===== src/rtl/ntt_pkg.sv =====
// Shared constants, stage bundle and FSM encoding for the NTT butterfly engine.
package ntt_pkg;
  localparam int Q      = 3329;
  localparam int N      = 256;
  localparam int CW     = 12;
  localparam int AW     = 8;
  localparam int ZW     = 7;
  localparam int BAR_SH = 24;
  localparam int BAR_M  = (1 << BAR_SH) / Q;

  typedef enum logic [1:0] {
    IDLE,
    ISSUE,
    DRAIN,
    FIN
  } state_t;

  typedef struct packed {
    logic          v;
    logic [AW-1:0] ia;
    logic [AW-1:0] ib;
    logic [CW-1:0] a;
    logic [CW-1:0] b;
  } bf_stage_t;
endpackage


===== src/rtl/ntt_mod_mul.sv =====
// Pipelined 12x12 modular multiply with Barrett reduction into [0,Q).
module ntt_mod_mul
  import ntt_pkg::*;
#(
  parameter int LAT = 2
) (
  input  logic          clk,
  input  logic          rst_n,
  input  logic [CW-1:0] a,
  input  logic [CW-1:0] b,
  output logic [CW-1:0] r
);
  localparam int PW = 2 * CW;
  localparam int MW = PW + 13;
  localparam int QW = MW - BAR_SH;
  localparam int RW = CW + 1;
  localparam logic [RW-1:0] QX = Q[RW-1:0];

  logic [PW-1:0] p_q;
  logic [MW-1:0] pm;
  logic [QW-1:0] qe;
  logic [RW-1:0] r0;
  logic [CW-1:0] r1;

  always_ff @(posedge clk or negedge rst_n)
    if (!rst_n) p_q <= '0;
    else        p_q <= PW'(a) * PW'(b);

  // quotient estimate is low by at most one, so one subtract finishes it
  assign pm = MW'(p_q) * MW'(BAR_M);
  assign qe = QW'(pm >> BAR_SH);
  assign r0 = RW'(p_q - PW'(qe) * PW'(Q));
  assign r1 = (r0 >= QX) ? CW'(r0 - QX) : CW'(r0);

  if (LAT == 1) begin : g_l1
    assign r = r1;
  end else begin : g_ln
    logic [CW-1:0] dl [LAT-1];
    always_ff @(posedge clk or negedge rst_n)
      if (!rst_n) begin
        for (int i = 0; i < LAT - 1; i++) dl[i] <= '0;
      end else begin
        dl[0] <= r1;
        for (int i = 1; i < LAT - 1; i++) dl[i] <= dl[i-1];
      end
    assign r = dl[LAT-2];
  end
endmodule


===== src/rtl/ntt_bf_ctrl.sv =====
// In-place NTT sequencer + butterfly datapath; NTT_INTT_EN adds inverse layers.
module ntt_bf_ctrl
  import ntt_pkg::*;
#(
  parameter int PIPE_LAT = 3,
  parameter int N_LAYERS = 7
) (
  input  logic          clk,
  input  logic          rst_n,
  input  logic          start,
`ifdef NTT_INTT_EN
  input  logic          inv,
`endif
  output logic          busy,
  output logic          done,
  output logic [ZW-1:0] zeta_addr,
  input  logic [CW-1:0] zeta,
  output logic [AW-1:0] rd_addr_a,
  output logic [AW-1:0] rd_addr_b,
  input  logic [CW-1:0] rd_data_a,
  input  logic [CW-1:0] rd_data_b,
  output logic          we,
  output logic [AW-1:0] wr_addr_a,
  output logic [AW-1:0] wr_addr_b,
  output logic [CW-1:0] wr_data_a,
  output logic [CW-1:0] wr_data_b
);
  localparam int L = PIPE_LAT - 1;
  localparam logic [CW:0] QX = Q[CW:0];

  function automatic logic [CW-1:0] add_q(
    input logic [CW-1:0] x,
    input logic [CW-1:0] y
  );
    logic [CW:0] s;
    s = {1'b0, x} + {1'b0, y};
    if (s >= QX) s = s - QX;
    return CW'(s);
  endfunction

  function automatic logic [CW-1:0] sub_q(
    input logic [CW-1:0] x,
    input logic [CW-1:0] y
  );
    logic [CW:0] d;
    d = {1'b0, x} + QX - {1'b0, y};
    if (d >= QX) d = d - QX;
    return CW'(d);
  endfunction

  state_t        state;
  logic [AW-1:0] len, len_nxt, j_new;
  logic [AW:0]   base, nb, jp1;
  logic [6:0]    icnt;
  logic [1:0]    dcnt;
  logic [2:0]    lyr;
  logic          last_grp;

`ifdef NTT_INTT_EN
  logic inv_q, inv_s;
  assign inv_s = inv;
  always_ff @(posedge clk or negedge rst_n)
    if (!rst_n)                      inv_q <= 1'b0;
    else if (state == IDLE && start) inv_q <= inv;
`else
  logic inv_q, inv_s;
  assign inv_q = 1'b0;
  assign inv_s = 1'b0;
`endif

  assign jp1      = {1'b0, rd_addr_a} + 9'd1;
  assign nb       = base + {len, 1'b0};
  assign j_new    = nb[AW-1:0];
  assign last_grp = (jp1 == base + {1'b0, len});
  assign len_nxt  = inv_q ? {len[AW-2:0], 1'b0}
                          : {1'b0, len[AW-1:1]};

  always_ff @(posedge clk or negedge rst_n)
    if (!rst_n) begin
      state     <= IDLE;
      busy      <= 1'b0;
      done      <= 1'b0;
      len       <= '0;
      base      <= '0;
      rd_addr_a <= '0;
      rd_addr_b <= '0;
      zeta_addr <= '0;
      icnt      <= '0;
      dcnt      <= '0;
      lyr       <= '0;
    end else begin
      unique case (state)
        IDLE: if (start) begin
          state     <= ISSUE;
          busy      <= 1'b1;
          len       <= inv_s ? 8'd2 : 8'd128;
          base      <= '0;
          rd_addr_a <= '0;
          rd_addr_b <= inv_s ? 8'd2 : 8'd128;
          zeta_addr <= inv_s ? 7'd127 : 7'd1;
          icnt      <= '0;
          lyr       <= '0;
        end
        ISSUE: begin
          icnt <= icnt + 7'd1;
          if (last_grp) begin
            base      <= nb;
            rd_addr_a <= j_new;
            rd_addr_b <= j_new + len;
            zeta_addr <= inv_q ? zeta_addr - 7'd1
                               : zeta_addr + 7'd1;
          end else begin
            rd_addr_a <= rd_addr_a + 8'd1;
            rd_addr_b <= rd_addr_b + 8'd1;
          end
          if (icnt == 7'd127) begin
            state <= DRAIN;
            dcnt  <= '0;
          end
        end
        DRAIN: begin
          dcnt <= dcnt + 2'd1;
          if (dcnt == 2'(L)) begin
            if (lyr == 3'(N_LAYERS - 1)) begin
              state <= FIN;
              done  <= 1'b1;
            end else begin
              state     <= ISSUE;
              lyr       <= lyr + 3'd1;
              len       <= len_nxt;
              base      <= '0;
              rd_addr_a <= '0;
              rd_addr_b <= len_nxt;
              icnt      <= '0;
            end
          end
        end
        FIN: begin
          state <= IDLE;
          done  <= 1'b0;
          busy  <= 1'b0;
        end
      endcase
    end

  // inverse multiplies the difference, so it is formed before the multiplier
  logic [CW-1:0] mm_b, t, res_a, res_b;
  assign mm_b = inv_q ? sub_q(rd_data_b, rd_data_a) : rd_data_b;

  ntt_mod_mul #(.LAT(L)) u_mul (
    .clk   (clk),
    .rst_n (rst_n),
    .a     (zeta),
    .b     (mm_b),
    .r     (t)
  );

  bf_stage_t pipe [L];
  bf_stage_t tl;

  always_ff @(posedge clk or negedge rst_n)
    if (!rst_n) begin
      for (int i = 0; i < L; i++) pipe[i] <= '0;
    end else begin
      pipe[0] <= '{v: (state == ISSUE), ia: rd_addr_a, ib: rd_addr_b,
                   a: rd_data_a, b: rd_data_b};
      for (int i = 1; i < L; i++) pipe[i] <= pipe[i-1];
    end

  assign tl    = pipe[L-1];
  assign res_a = inv_q ? add_q(tl.a, tl.b) : add_q(tl.a, t);
  assign res_b = inv_q ? t : sub_q(tl.a, t);

  always_ff @(posedge clk or negedge rst_n)
    if (!rst_n) begin
      we        <= 1'b0;
      wr_addr_a <= '0;
      wr_addr_b <= '0;
      wr_data_a <= '0;
      wr_data_b <= '0;
    end else begin
      we        <= tl.v;
      wr_addr_a <= tl.ia;
      wr_addr_b <= tl.ib;
      wr_data_a <= res_a;
      wr_data_b <= res_b;
    end
endmodule


===== config.mk =====
export PLATFORM = asap7
export DESIGN_NAME = ntt_bf_ctrl
export DESIGN_NICKNAME = d
export VERILOG_FILES = /design/src/rtl/ntt_pkg.sv /design/src/rtl/ntt_mod_mul.sv /design/src/rtl/ntt_bf_ctrl.sv
export SDC_FILE = /design/constraint.sdc
export NUM_CORES = 1
export LEC_CHECK = 0
export BUFFER_PORTS_ARGS = -buffer_cell BUFx2_ASAP7_75t_R
export CORE_MARGIN = 1.2
export CORE_UTILIZATION = 29
export CORNER = BC
export CTS_CLUSTER_SIZE = 28
export DETAILED_ROUTE_END_ITERATION = 12
export MAX_ROUTING_LAYER = M5
export PLACE_DENSITY = 0.43
export SKIP_CTS_REPAIR_TIMING = 1
export SYNTH_ARGS = -nofsm -noshare
export SYNTH_HDL_FRONTEND = slang
export SYNTH_SLANG_ARGS = --single-unit

===== constraint.sdc =====
# times in ps, capacitances in fF
create_clock -name clk -period 981 [get_ports clk]
set_clock_uncertainty 10 [all_clocks]
set_input_delay 0 -clock clk [delete_from_list [all_inputs] [get_ports clk]]
set_output_delay 0 -clock clk [all_outputs]
set_load 1 [all_outputs]

* Word-level counts from Yosys, hierarchy flattened
Index checks and enable logic that the tools add are counted.
** Word-level totals
- Bits of input ports :: 39
- Bits in registers :: 191
** Cells by class
- Muxes and demuxes :: 42
- Eq/ne operators :: 13
- Add/sub/neg operators :: 17
- Multiply operators :: 3
- Magnitude comparators :: 3
- Reductions and logical operators :: 15
** Operators by type and width (count)
- $mux 8 :: 8
- $pmux 8 s3 :: 2
- $ge 13x12->1 const B :: 3
- $mul 24x13->37 const B :: 1
- $mux 12 :: 3
- $mux 9 :: 4
- $sub 12x12->12 const B :: 3
- $mux 7 :: 5
- $pmux 9 s3 :: 1
- $mul 12x12->24 :: 1
- $pmux 7 s3 :: 1
- $add 8x1->8 const B :: 2
- $pmux 8 s2 :: 1
- $add 7x1->7 const B :: 2
- $pmux 7 s2 :: 1
- $add 12x12->13 :: 1
- $add 12x12->13 const B :: 1
- $mul 13x12->13 const B :: 1
- $sub 13x12->13 :: 1
- $sub 13x13->13 :: 1
- $ne 2x2->1 const B :: 6
- $mux 2 :: 5
- $reduce_bool 2->1 :: 5
- $add 8x1->9 const B :: 1
- other kinds (22) :: 33

* Logic depth before layout (Yosys ltp)
Gate-level depths: netlist of run 1.
- Word-level depth :: 5
- Mapped depth :: 35
- Mapped depth without buffers :: 33

* By module
Synthesis of run 1 repeated with hierarchy kept, for this count alone.
** Unflattened totals
- Cells, all modules :: 2422
- Area, all modules :: 316.546 um2
** Modules (own cells, without submodules)
- ntt_mod_mul :: cells an instance 1530, seq. area each 13.647 um2, times used 1, area an instance 184.277 um2
- ntt_bf_ctrl :: cells an instance 892, seq. area each 58.378 um2, times used 1, area an instance 132.270 um2

* Least setup slack after synthesis of run 1
OpenSTA, ideal clock, no wires.
- Path kind :: register to register
- Start :: register u_mul.p_q[17]
- End :: register u_mul.g_ln.dl (netlist bit u_mul.r[1])
- Library setup time :: 14.7 ps
- Path buffers :: 0
- Clock period less this slack :: 998.2 ps
- Data required time :: 956.3 ps
- Cell stages (with the launch flop) :: 33
- Path slack :: -17.2 ps
- Arrival :: 973.6 ps
- Cell sequence :: DFFASRHQNx1 -> INVx1 -> FAx1 -> INVx1 -> FAx1 -> FAx1 -> FAx1 -> INVx1 -> FAx1 -> XOR2x2 -> AND3x1 -> NAND2x1 -> OA211x2 -> OAI21x1 -> INVx2 -> OR3x2 -> AO21x1 -> AND2x2 -> XNOR2x2 -> XNOR2x2 -> XOR2x2 -> FAx1 -> XOR2x2 -> OR3x2 -> AND5x1 -> OR4x1 -> XNOR2x1 -> XOR2x2 -> OR3x1 -> AND2x2 -> AND5x1 -> AND5x1 -> OR4x1
** On the way
- Cells in the longest elaborated chain, start to end :: 5
- Elaborated cells between the ends (all ways) :: 6
- Classes of those cells :: add/sub (2); mul (2); order compare (1); mux (1)
** Ends and longest elaborated chain
- start, declared :: RTL line ntt_mod_mul.sv:19 : logic [PW-1:0] p_q;
- start signal, assigned :: RTL line ntt_mod_mul.sv:27 : else p_q <= PW'(a) * PW'(b);
- $mul 24x13->37 (*) :: RTL line ntt_mod_mul.sv:30 : assign pm = MW'(p_q) * MW'(BAR_M);
- $mul 13x12->13 (*) :: RTL line ntt_mod_mul.sv:32 : assign r0 = RW'(p_q - PW'(qe) * PW'(Q));
- $sub 13x13->13 (*) :: RTL line ntt_mod_mul.sv:32
- $sub 12x12->12 / $ge 13x12->1 (equally long branches) :: RTL line ntt_mod_mul.sv:33 : assign r1 = (r0 >= QX) ? CW'(r0 - QX) : CW'(r0);
- $mux 12 (*) :: RTL line ntt_mod_mul.sv:33
- net u_mul.r1[1] :: RTL line ntt_mod_mul.sv:23 : logic [CW-1:0] r1;
- end, declared :: RTL line ntt_mod_mul.sv:38 : logic [CW-1:0] dl [LAT-1];
The timed path passes the listed nets; every way through them passes the cells marked *.
A chain may end at the register's enable or synchronous reset.

* Worst setup path in the final report of run 1
- Start :: register u_mul.p_q[19]
- End :: register u_mul.g_ln.dl (netlist bit u_mul.r[1])
Same word-level chain as after synthesis.

==> impl_metrics.yaml, run 1 <==
run_status:
  status: "complete, no violations"
die:
  die_area_um2: 1220
  initial_core_util_pct: 29.4
  dieHeight_um: 34.9
  core-area_um2: 1040
  io_pins: 105
  num_rows: 119
  die_x_um: 34.9
logic_synthesis:
  yosysTopAreaCell: "DFFASRHQNx1"
  synthesis.area_um2: 307
  synth_common_cells: "471 x INVx1, 250 x FAx1, 194 x AND2x2"
  yosysWarnings: 1
  synth_cell_types: 53
  synth.most_common_cell: "INVx1"
  synth_cells: 2348
  synth_top_area_share_pct: 23.5
  ys_ff_latch: 190
  synth-seq-area-share_pct: 23.5
  synth.avg_cell_area_um2: 0.131
  async_reset_ff_share_pct: 100
  synth_top_flop_cell: "DFFASRHQNx1"
  synth_area_leaders: "DFFASRHQNx1 23%, FAx1 17%, XNOR2x2 9.1%"
timing:
  slew_violations: 0
  hold_viol_final: 0
  fin_crit_ps: 953
  fin_crit_sh_pct: 97.2
  slew_headroom_pct: 29.4
  worst_pin_slew_ps: 226
  finalSetupViolations: 0
  setup_ws_ps: 27.7
  fmax_mhz: 1050
flow_run:
  drv_cap: 0
detailed_routing:
  firstDrtPassIters: 4
  routedWlPerCell_um: 2.06
  drtIter0Drc: 499
  drc: 0
  routed_wl_um: 6480
  antenna_left: 0
  via_per_inst: 6.50
  vias: 20500
setup_path:
  slowest_delay_ps: 56
  setup.worst_path.end_class: "flip-flop"
  cp_common_cell: "FAx1"
  critPathKind: "flip-flop to flip-flop"
  reg2regPathDepth: 35
  critPathSlowestCell: "FAx1"
  path_max_fanout: 8
  cp-start-kind: "flip-flop"
  required_ps: 1022
  arrival_ps: 994
worst_hold_path:
  hold_path.class: "input port to flip-flop"
  hold-path-cell-count: 9
clock_network:
  cts_buffers: 17
  clk_latency_ps: 70
  cts_root_buf: "BUFx8"
  cts_max_path_buffers: 2
  cts.sinks: 190
  cts_tree: "done"
  cts_max_level: 4
  clkTransAtPathRegs_ps: 16
placed_design:
  dpl_cell_area_um2: 332
  io_buffers: 104
  dp_slack_ps: -41.7
  gp_congestion: 0.628
  dp_hpwl_um: 5360
global_routing:
  grt_max_degree: 103
  grt_pass1_vias: 19100
  grt_pass1_wl_um: 10200
  grt_use_total_pct: 8.33
  overflow: 0
cells_and_area:
  antenna_cells: 0
  drive_gt1_share_pct: 38.7
  finish.net_count: 3131
  finalInstanceArea_um2: 357
  area.growth.synth_to_final_pct: 16.3
  nFillCells: 5051
[cells in the final DEF, fill, tap and decap left out, types with 19 or more instances in the layout]
cell type and instances:
XOR2x2 109, OA21x2 62, NAND2x1 135, AND2x2 194, FAx1 250, NOR2x1 55
OAI21x1 52, MAJx2 57, OR3x1 68, AO32x1 19, BUFx3 113, XNOR2x2 174
DFFASRHQNx1 190, OR4x1 22, AND4x1 22, BUFx2 226, AO21x1 94, AOI21x1 23
AND3x1 58, OR2x2 59, TIEHIx1 190, INVx1 467
[through the flow]
step / hold WS [ps] / util [%] / setup TNS (ps) / std cells
floorplan: -26.9 / - / 0 / 2537
global placement: -8.71 / 31.8 / -252 / 2931
detailed placement: -8.84 / 31.8 / -387 / 2931
CTS: -90.2 / 32.7 / -440 / 2963
global route: 0.0346 / 34.2 / -4.46 / 3153
finish: 0.944 / 34.2 / 0 / 3153
[flip-flops by register name, summed over array words and instances (netlist names)]
register / cells
wr_data_a: 12
busy: 1
wr_addr_b: 8
icnt: 7
lyr: 3
done: 1
u_mul.p_q: 24
zeta_addr: 7
base: 8
rd_addr_a: 8
rd_addr_b: 8
pipe: 58
we: 1
state: 2
len: 8
u_mul.r: 12
wr_data_b: 12
wr_addr_a: 8
dcnt: 2
[final timing paths]
kind	startpoint	end	slack (ps)
worst max-delay path	u_mul.p_q[19]	u_mul.r[1]	28
worst min-delay path	start	state[1]	0.9
worst max register to register	u_mul.p_q[19]	u_mul.r[1]	28
worst min register to register	pipe[39]	wr_addr_a[7]	14
max in group asynchronous	rst_n	pipe[66]	843
min in group asynchronous	rst_n	rd_addr_a[6]	7
[critical path: cells and delay by family (launching register included)]
family | cells | cell delay [ps]
AOI/OAI and AO/OA | 5 | 87
xor gates and xnor gates | 6 | 150
adders and majority gates | 6 | 246
buffers and inverters | 6 | 103
DFF | 1 | 46
and+or+nand+nor | 12 | 289
[final cells by class]
type	count	area (µm²)	share of cell area, %
clock buffer	17	5.31	1.49
clock inverter	15	4.58	1.28
inverter	476	21.0	5.89
multi-input combinational	1617	209	58.5
sequential	190	72.0	20.2
tap	298	8.69	2.44
tie	190	8.31	2.33
timing repair buffer	350	27.9	7.83
[cells by family (layout without fill, tap and decap cells)]
kind of cell             count (synthesis)  count (layout)  share of synthesized area (%)
other                                    1             190                         0.0143
XOR/XNOR                               301             301                           15.8
AND/OR/NAND/NOR                        650             651                           19.3
buffers and inverters                  541             858                           8.49
adder cells (fa/ha/maj)                307             307                           19.1
AO/OA/AOI/OAI                          358             358                           13.8
flip-flops                             190             190                           23.5
[per-layer routing]
layer,part of all wire [%],vias to the layer above,GRT usage (%),wire length (µm)
M7,0,-,-,0
M6,0,0,-,0
M5,1.6,0,1.20,105
M4,4.1,82,1.05,263
M3,53,636,13.6,3450
M2,41,12100,15.2,2660
M1,-,7659,-,-
Power of run 1 is not shown: default switching activity piles up to over one toggle a cycle in this logic, so the estimate is an artifact.
==> inputs of run 2 (changes only) <==
--- a/config.mk
+++ b/config.mk
@@ -6,6 +6,7 @@
 export NUM_CORES = 1
 export LEC_CHECK = 0
 export BUFFER_PORTS_ARGS = -buffer_cell BUFx2_ASAP7_75t_R
+export CORE_ASPECT_RATIO = 0.8
 export CORE_MARGIN = 1.2
 export CORE_UTILIZATION = 29
 export CORNER = BC
==> run 2 against run 1 <==
  * The flow now finishes with violations (hold timing)
  * Utilization fell by 0.37 points
  * Cell count shrank 0.86%
  * First-iteration DRC count decreased by 26%
  * Non-clock buffer count grew 3
  * Wire length up 5.4%
  * Critical endpoint is now u_mul.r[5]
  * Highest routed layer unchanged
==> impl_metrics.yaml, run 2 (synthesis results as in run 1) <==
run_status:
  status: "finished, violations left"
  failed_checks: "hold timing"
timing:
  slew_headroom_pct: 53.1
  finalSetupViolations: 0
  worst_pin_slew_ps: 150
  fmax_mhz: 1050
  fin_hold_ws_ps: -2.41
  slew_violations: 0
  setup_ws_ps: 29.3
  fin_crit_ps: 952
  hold_viol_final: 1
  fin_crit_sh_pct: 97.0
flow_run:
  drv_cap: 0
setup_path:
  setup.worst_path.end_class: "flip-flop"
  critPathSlowestCell: "FAx1"
  arrival_ps: 988
  path_max_fanout: 6
  required_ps: 1018
  slowest_delay_ps: 87
  cp-start-kind: "flip-flop"
  critPathKind: "flip-flop to flip-flop"
cells_and_area:
  antenna_cells: 0
  top_regs: "pipe x58, u_mul.p_q x24"
  drive_gt1_share_pct: 38.9
  seq_area_um2: 72.0
  nFillCells: 4977
  multiInputGateArea_um2: 209
  final_cell_mix: "467 x INVx1, 250 x FAx1, 221 x BUFx2, 194 x AND2x2"
  finish.net_count: 3134
  mostFrequentLayoutCell: "INVx1"
  top_register: "pipe"
  area.growth.synth_to_final_pct: 15.6
  largest_register_ff_count: 58
clock_network:
  cts.sinks: 190
  cts_root_buf: "BUFx8"
  cts_tree: "done"
  clk_latency_ps: 68
  cts_max_level: 4
  cts_buffers: 17
  cts_max_path_buffers: 2
  clkTransAtPathRegs_ps: 12
worst_hold_path:
  hold_path.class: "input port to async pin"
die:
  num_rows: 107
  core-area_um2: 1050
  die_area_um2: 1220
  die_x_um: 38.8
  initial_core_util_pct: 29.3
  io_pins: 105
  dieHeight_um: 31.5
placed_design:
  gp_congestion: 0.616
  io_buffers: 104
  dp_slack_ps: -33.2
  dp_hpwl_um: 5660
detailed_routing:
  drc: 0
  antenna_left: 0
  firstDrtPassIters: 5
  routed_wl_um: 6830
  routedWlPerCell_um: 2.19
  drtIter0Drc: 367
  via_per_inst: 6.73
  vias: 21000
global_routing:
  overflow: 0
  grt_use_total_pct: 8.67
  grt_pass1_wl_um: 10500
  grt_max_degree: 79
  grt_pass1_vias: 19100
[run 2: per-layer routing]
| layer | vias to the layer above | global-route usage [%] | wire, µm |
|---|---|---|---|
| M7 | - | - | 0 |
| M6 | 0 | - | 0 |
| M5 | 0 | 1.29 | 124 |
| M4 | 112 | 1.20 | 374 |
| M3 | 795 | 13.1 | 3380 |
| M2 | 12500 | 16.8 | 2960 |
| M1 | 7673 | - | - |
[run 2: final cells by class]
cell class	count	share of cell area [%]
multi-input combinational	1617	59.0
sequential	190	20.3
timing repair buffer	353	7.91
inverter	476	5.92
tie	190	2.34
tap	268	2.20
clock buffer	19	1.61
clock inverter	13	0.740
[run 2: final timing paths]
check / cells after the start / endpoint / startpoint / slack, ps
worst max-delay path: 29 / u_mul.r[5] / u_mul.p_q[6] / 29
max in group asynchronous: 6 / icnt[2] / rst_n / 876
worst min-delay path: 5 / busy / rst_n / -2
worst min register to register: 1 / pipe[36] / pipe[77] / 17
worst max register to register: 29 / u_mul.r[5] / u_mul.p_q[6] / 29
min in group clk: 7 / u_mul.p_q[23] / rd_data_b[10] / 3
[run 2: worst max-delay path: cells and delay by family (launching register included)]
family	cells	cell delay, ps
fa+ha+maj	5	263
xor+xnor	9	240
simple gates	7	172
compound gates	6	125
flops	1	68
buf+inv	2	44
[run 2: metrics by stage]
stage          utilization, %  setup TNS (ps)  cells  hold slack [ps]  cell area (µm²)
6_report                 33.8               0   3126            -2.41              355
4_1_cts                  32.3            -501   2933            -86.6              339
3_5_place_dp             31.5            -287   2901            -8.71              331
3_3_place_gp             31.5            -181   2901            -8.78              331
5_1_grt                  33.8           -12.6   3126            0.996              355
2_1_floorplan               -               0   2537            -26.9              315
Power of run 2 is left out for the same reason.
